==> config.mk <==
export PLATFORM = asap7
export DESIGN_NAME = dmem_arbiter
export DESIGN_NICKNAME = d
export VERILOG_FILES = /design/src/rtl/dmem_arbiter.sv
export SDC_FILE = /design/constraint.sdc
export NUM_CORES = 1
export LEC_CHECK = 0
export BUFFER_PORTS_ARGS = -buffer_cell BUFx2_ASAP7_75t_R
export CAP_MARGIN = 10
export CELL_PAD_IN_SITES_DETAIL_PLACEMENT = 1
export CELL_PAD_IN_SITES_GLOBAL_PLACEMENT = 2
export CORE_MARGIN = 1.2
export CORE_UTILIZATION = 33
export CORNER = WC
export CTS_BUF_LIST = BUFx4_ASAP7_75t_R
export CTS_CLUSTER_DIAMETER = 25
export DETAILED_ROUTE_END_ITERATION = 8
export PLACE_DENSITY = 0.91
export SLEW_MARGIN = 0
export SYNTH_ARGS = -nofsm -noshare
export SYNTH_HDL_FRONTEND = slang
export SYNTH_SLANG_ARGS = --single-unit
==> constraint.sdc <==
# times in ps, capacitances in fF
create_clock -name clk -period 561 [get_ports clk]
set_clock_uncertainty 20 [all_clocks]
set_input_delay 112.2 -clock clk [delete_from_list [all_inputs] [get_ports clk]]
set_output_delay 112.2 -clock clk [all_outputs]
set_load 1 [all_outputs]
==> src/rtl/dmem_arbiter.sv <==
// Two-port arbiter/sequencer for the shared 256x8 data memory port.
// One transaction per grant: IDLE (arbitrate, latch) -> ISSUE (drive memory) -> DONE (ack).
module dmem_arbiter #(
  parameter int ADDR_W     = 8,
  parameter int DATA_W     = 8,
  parameter int FIXED_PRIO = 0
) (
  input  logic              clk,
  input  logic              rst_n,
  input  logic              cpu_req,
  input  logic              cpu_we,
  input  logic [ADDR_W-1:0] cpu_addr,
  input  logic [DATA_W-1:0] cpu_wdata,
  output logic              cpu_ack,
  output logic [DATA_W-1:0] cpu_rdata,
  input  logic              dbg_req,
  input  logic              dbg_we,
  input  logic [ADDR_W-1:0] dbg_addr,
  input  logic [DATA_W-1:0] dbg_wdata,
  output logic              dbg_ack,
  output logic [DATA_W-1:0] dbg_rdata,
  output logic [ADDR_W-1:0] mem_raddr,
  output logic [ADDR_W-1:0] mem_waddr,
  output logic              mem_we,
  output logic [DATA_W-1:0] mem_din,
  input  logic [DATA_W-1:0] mem_dout,
  output logic              busy
);

  localparam logic [1:0] IDLE  = 2'd0;
  localparam logic [1:0] ISSUE = 2'd1;
  localparam logic [1:0] DONE  = 2'd2;

  logic [1:0]        state;
  logic              gnt_q;       // 0 = cpu, 1 = dbg
  logic              last_grant;
  logic              we_q;
  logic [ADDR_W-1:0] addr_q;
  logic [DATA_W-1:0] wdata_q;
  logic [DATA_W-1:0] rdata_q;
  logic              win;
  logic              in_issue;
  logic              in_done;

  always_comb begin
    win = ~cpu_req;
    if (cpu_req && dbg_req) begin
      win = (FIXED_PRIO != 0) ? 1'b0 : ~last_grant;
    end
  end

  always_ff @(posedge clk or negedge rst_n) begin
    if (!rst_n) begin
      state      <= IDLE;
      gnt_q      <= 1'b0;
      last_grant <= 1'b1;
      we_q       <= 1'b0;
      addr_q     <= '0;
      wdata_q    <= '0;
      rdata_q    <= '0;
    end else begin
      case (state)
        IDLE: begin
          if (cpu_req || dbg_req) begin
            gnt_q   <= win;
            we_q    <= win ? dbg_we    : cpu_we;
            addr_q  <= win ? dbg_addr  : cpu_addr;
            wdata_q <= win ? dbg_wdata : cpu_wdata;
            state   <= ISSUE;
          end
        end
        ISSUE: begin
          // Writes echo their own data back so both ack types carry a defined value.
          rdata_q <= we_q ? wdata_q : mem_dout;
          state   <= DONE;
        end
        DONE: begin
          last_grant <= gnt_q;
          state      <= IDLE;
        end
        default: state <= IDLE;
      endcase
    end
  end

  // Decoded from state so an async reset drops mem_we and acks immediately.
  assign in_issue  = (state == ISSUE);
  assign in_done   = (state == DONE);

  assign mem_raddr = in_issue ? addr_q  : '0;
  assign mem_waddr = in_issue ? addr_q  : '0;
  assign mem_din   = in_issue ? wdata_q : '0;
  assign mem_we    = in_issue & we_q;

  assign cpu_ack   = in_done & ~gnt_q;
  assign dbg_ack   = in_done &  gnt_q;
  assign cpu_rdata = cpu_ack ? rdata_q : '0;
  assign dbg_rdata = dbg_ack ? rdata_q : '0;

  assign busy      = (state != IDLE);

endmodule

After elaboration in Yosys (flattened, before gate mapping)
Index checks and enable logic that the tools add are counted.
Widths: inputs -> output; s select.
{ "totals": {"reg_bits": 29, "in_bits": 46, "output_inout_bits": 44, "elab_cells": 32} }
{ "op_classes": {"eq_ne": 3, "muxes": 11, "n_bitwise": 6, "n_reduce_logical": 5} }
{ "op_table": {"columns": ["operator", "n"], "rows": [
  ["$mux 8", 7],
  ["$pmux 2 s2", 1],
  ["$and 1x1->1", 3],
  ["$not 1->1", 3],
  ["$eq 2x1->1 const B", 1],
  ["$eq 2x2->1 const B", 1],
  ["$logic_not 2->1", 1],
  ["$mux 1", 2],
  ["$mux 2", 1],
  ["$ne 2x2->1 const B", 1],
  ["$reduce_and 2->1", 1],
  ["$reduce_bool 2->1", 1],
  ["$logic_and 1x1->1", 1],
  ["$logic_or 1x1->1", 1]
]} }

Longest topological paths before layout
{ "depth": {"word_depth": 3, "ltp_mapped": 7, "ltp_nobuf": 5} }

Worst setup path after synthesis
Ideal clock, no wire load.
{ "synth_timing": {"kind": "register to output", "from": "register state[1]", "to": "output port mem_waddr[3]", "arrival_ps": 302.6, "required_ps": 428.8, "path_slack_ps": 126.2, "stages_incl_launch_ff": 5, "n_path_buf": 2, "cell_sequence": "DFFASRHQNx1 NAND2x2 BUFx2 NOR2x1 BUFx2"} }
{ "synth_via": {"elab_chain_len": 2} }
{ "synth_lines": {"columns": ["element", "line", "source"], "rows": [
  ["start: declaration", "34", "logic [1:0] state;"],
  ["start signal: assignment", "54", "state <= IDLE;"],
  ["start signal: assignment", "69", "state <= ISSUE;"],
  ["start signal: assignment", "75", "state <= DONE;"],
  ["$eq 2x1->1", "87", "assign in_issue = (state == ISSUE);"],
  ["$mux 8", null, null],
  ["end: declaration", "23", "output logic [ADDR_W-1:0] mem_waddr,"]
]} }
No other way between the ends.

Final worst setup path
{ "layout_timing": {"from": "register state[0]", "to": "output port cpu_rdata[0]"} }
{ "layout_via": {"elab_chain_len": 3} }
{ "layout_lines": {"columns": ["element", "line", "source"], "rows": [
  ["$eq 2x2->1", "88", "assign in_done = (state == DONE);"],
  ["$and 1x1->1", "95", "assign cpu_ack = in_done & ~gnt_q;"],
  ["$mux 8", "97", "assign cpu_rdata = cpu_ack ? rdata_q : '0;"],
  ["end: declaration", "15", "output logic [DATA_W-1:0] cpu_rdata,"]
]} }
No other way between the ends.

==> results.md <==
* Status: completed
* Sw Share at 0.422
* Die area at approximately 140 µm²
* Final wirelength at 674 µm
* Slew Limit Fails at 0
* Seq/Total Area, Yosys at 0.380
* Max VDD drop at 2.07 mV
* Worst Setup Start Kind: flop
* Worst R2R Path Depth at 4
* M3 global-route usage at 0.117
* Pleak at 379 nW
* Placement Rows at 34
* DRT Pass-1 Iters at 2
* Largest net degree at the start of global routing at 36
* Worst-path maximum fanout at 12
* Final Hold Fails at 0
* Syn_area_per_cell at 0.130 µm²
* GRT M4 Usage at 0.0247
* Crit. End Element: output port
* Worst min path class: primary input to asynchronous set/reset pin
* DRC violations left at 0
* CTS buffer count at 5
* DRT iter0 DRCs at 39
* Antenna diode count at 0
* First-pass GRT wire length at 1.07 mm
* Layout area overhead at 29.8%
* Clock transition at path regs at 31 ps
* Min Tclk post-route at 535 ps
* Later-pin clock latency in the skew report at around 78 ps
* Hold WS at 45.3 ps
* CTS Buffer Depth at 2
* Clock network power share at 0.094
* Input/output buffers at 89
* DR vias/cell at around 5.6
* Max Cap Violations at 0
* Core area at 85.3 µm²
* CP required at 429 ps
* Sequential cell area at 11.0 µm²
* Slew HR at 0.369
* DR WL/cell at 1.70 µm
* GR Util All Layers at 0.0602
* Share of layout cells above drive strength 1 at 0.413
* Synth warn at 1
* Critical Path AT at around 400 ps
* Logic gate share of total power at 0.547
* Switching power total at 0.000138 W
* Maximum clock rate at 1870 MHz
* Final setup TNS at 0 ps
* Post-DP HPWL at 538 µm
* DRT antenna net count at 0
* Actual slew at the worst max-slew pin at 202 ps
* Mapped Cells at 223
* CP max-delay cell: DFFASRHQNx1
* P per Cell Area at 8710 nW/µm²
* Multi-input logic area at 14.4 µm²
* Area of the mapped netlist at 29.0 µm²
* Fillers at 601
* CTS H-tree lvls at 2
* Vias in the first global route at 2286
* Initial Util at 0.340
* Global route hottest layer: M2
* Total global routing overflow at 0
* CTS tree: done
* Reg power frac at 0.359
* Num Clock Sinks at 29
* Clk root buf: BUFx4
* M2 usage at 0.123
* Final nets at 374
* Die Wd at 11.8 µm
* # IOs at 90
* Unique masters post-synth at 23
* RePlAce Congestion at 0.525
* Via count at between 2000 and 2500
* Worst Path Class, Setup: flop to output port
* Worst path cell trace: INVx1 -> OR3x2 -> NOR2x1 -> BUFx2
* Int Pwr at 0.000189 W
* Crit path largest cell delay at 101 ps
* RSZ-0062 raised after global routing: false
* Final worst-path cycle share at 0.954
* FF+latch count, synth at 29
* Endpoints failing setup at 0
* Die height at 11.8 µm
==> kinds of logic after synthesis <==
| group | after synthesis | synth area share |
|---|---|---|
| and+or+nand+nor | 82 | 0.256 |
| other | 1 | 0.00151 |
| buffers and inverters | 49 | 0.122 |
| DFF | 29 | 0.380 |
| AOI/OAI and AO/OA | 62 | 0.241 |
==> power groups by stage <==
stage	clock network (W)	registers (W)	logic (W)
detailed placement	0	0.000119	0.000178
global route	0.0000330	0.000120	0.000191
global placement	0	0.000119	0.000176
floorplan	0	0.000112	0.000152
CTS	0.0000313	0.000118	0.000182
finish	0.0000307	0.000117	0.000179
==> synth_stat cells <==
cell / count / area share
OAI21x1: 1 / 0.0040
INVx11: 1 / 0.0065
OA21x2: 18 / 0.063
NAND2x1: 26 / 0.079
DFFASRHQNx1: 29 / 0.38
AOI22x1: 17 / 0.086
TIEHIx1: 1 / 0.0015
BUFx3: 4 / 0.012
AND3x1: 1 / 0.0030
BUFx12f: 2 / 0.018
NAND2x2: 1 / 0.0050
AND4x1: 8 / 0.028
INVx2: 1 / 0.0020
BUFx2: 18 / 0.045
OR3x1: 2 / 0.0060
AO21x1: 17 / 0.051
INVx1: 22 / 0.033
OR2x2: 8 / 0.024
BUFx6f: 1 / 0.0050
NOR2x1: 34 / 0.10
AND2x4: 1 / 0.0050
AND2x2: 1 / 0.0030
AOI21x1: 9 / 0.036
==> timing repair <==
| action | in CTS | in global routing |
|---|---|---|
| endpoints found under the setup margin | 42 | 0 |
| gates resized for setup | 2 | 0 |
| hold buffers | 0 | 0 |
| setup buffers | 2 | 0 |
==> path summary, 6_finish.rpt <==
| check | start | end | slack, ps |
|---|---|---|---|
| max | state[0]$_DFFE_PN0P_ | cpu_rdata[0] | 26 |
| min | rst_n | rdata_q[0]$_DFFE_PN0P_ | 45 |
| max reg2reg | state[1]$_DFFE_PN0P_ | addr_q[2]$_DFFE_PN0P_ | 101 |
| min reg2reg | addr_q[6]$_DFFE_PN0P_ | addr_q[6]$_DFFE_PN0P_ | 66 |
| max in group asynchronous | rst_n | last_grant$_DFFE_PN1P_ | 382 |
| min in group clk | dbg_wdata[0] | wdata_q[0]$_DFFE_PN0P_ | 59 |
==> placed cells by master, fill, tap and decap left out, drive strengths merged <==
cell,netlist,routed
BUF,25,100
NOR2,34,34
AND3,1,1
AOI22,17,17
OR2,8,8
OAI21,1,1
OA21,18,18
INV,24,27
AOI21,9,9
AND4,8,8
DFFASRHQN,29,29
AND2,2,2
NAND2,27,27
AO21,17,17
OR3,2,2
TIEHI,1,29
==> routing by layer <==
layer,wire length (µm),vias up
M7,0,-
M6,0,0
M3,296,120
M1,-,897
M4,53,44
M2,273,1166
M5,51,0
==> layout make-up <==
class	count	share of cell area
Clock buffer	5	0.0136
Clock inverter	3	0.00466
Inverter	24	0.0322
Multi-Input combinational cell	144	0.383
Sequential cell	29	0.293
Tap cell	68	0.0528
Tie cell	29	0.0338
Timing Repair Buffer	95	0.187
==> registers in the layout, indices dropped and copies added, names as in the netlist <==
| register | flops |
|---|---|
| addr_q | 8 |
| gnt_q | 1 |
| last_grant | 1 |
| rdata_q | 8 |
| state | 2 |
| wdata_q | 8 |
| we_q | 1 |
==> through the flow <==
stage / instances / worst slack [ps] / util / total power [W] / cell area (µm²)
global placement: 387 / 74.3 / 0.430 / 0.000295 / 36.6
finish: 397 / 25.8 / 0.441 / 0.000327 / 37.6
floorplan: 251 / 126 / - / 0.000264 / 30.2
detailed placement: 387 / 66.5 / 0.430 / 0.000298 / 36.6
CTS: 397 / 25.8 / 0.441 / 0.000331 / 37.6
global route: 397 / 8.99 / 0.441 / 0.000344 / 37.6
==> critical path, delay by kind of cell (launching register included) <==
family | cells | cell delay [ps]
buf+inv | 2 | 114
flops | 1 | 101
simple gates | 2 | 108
(Power assumes the default switching activity.)
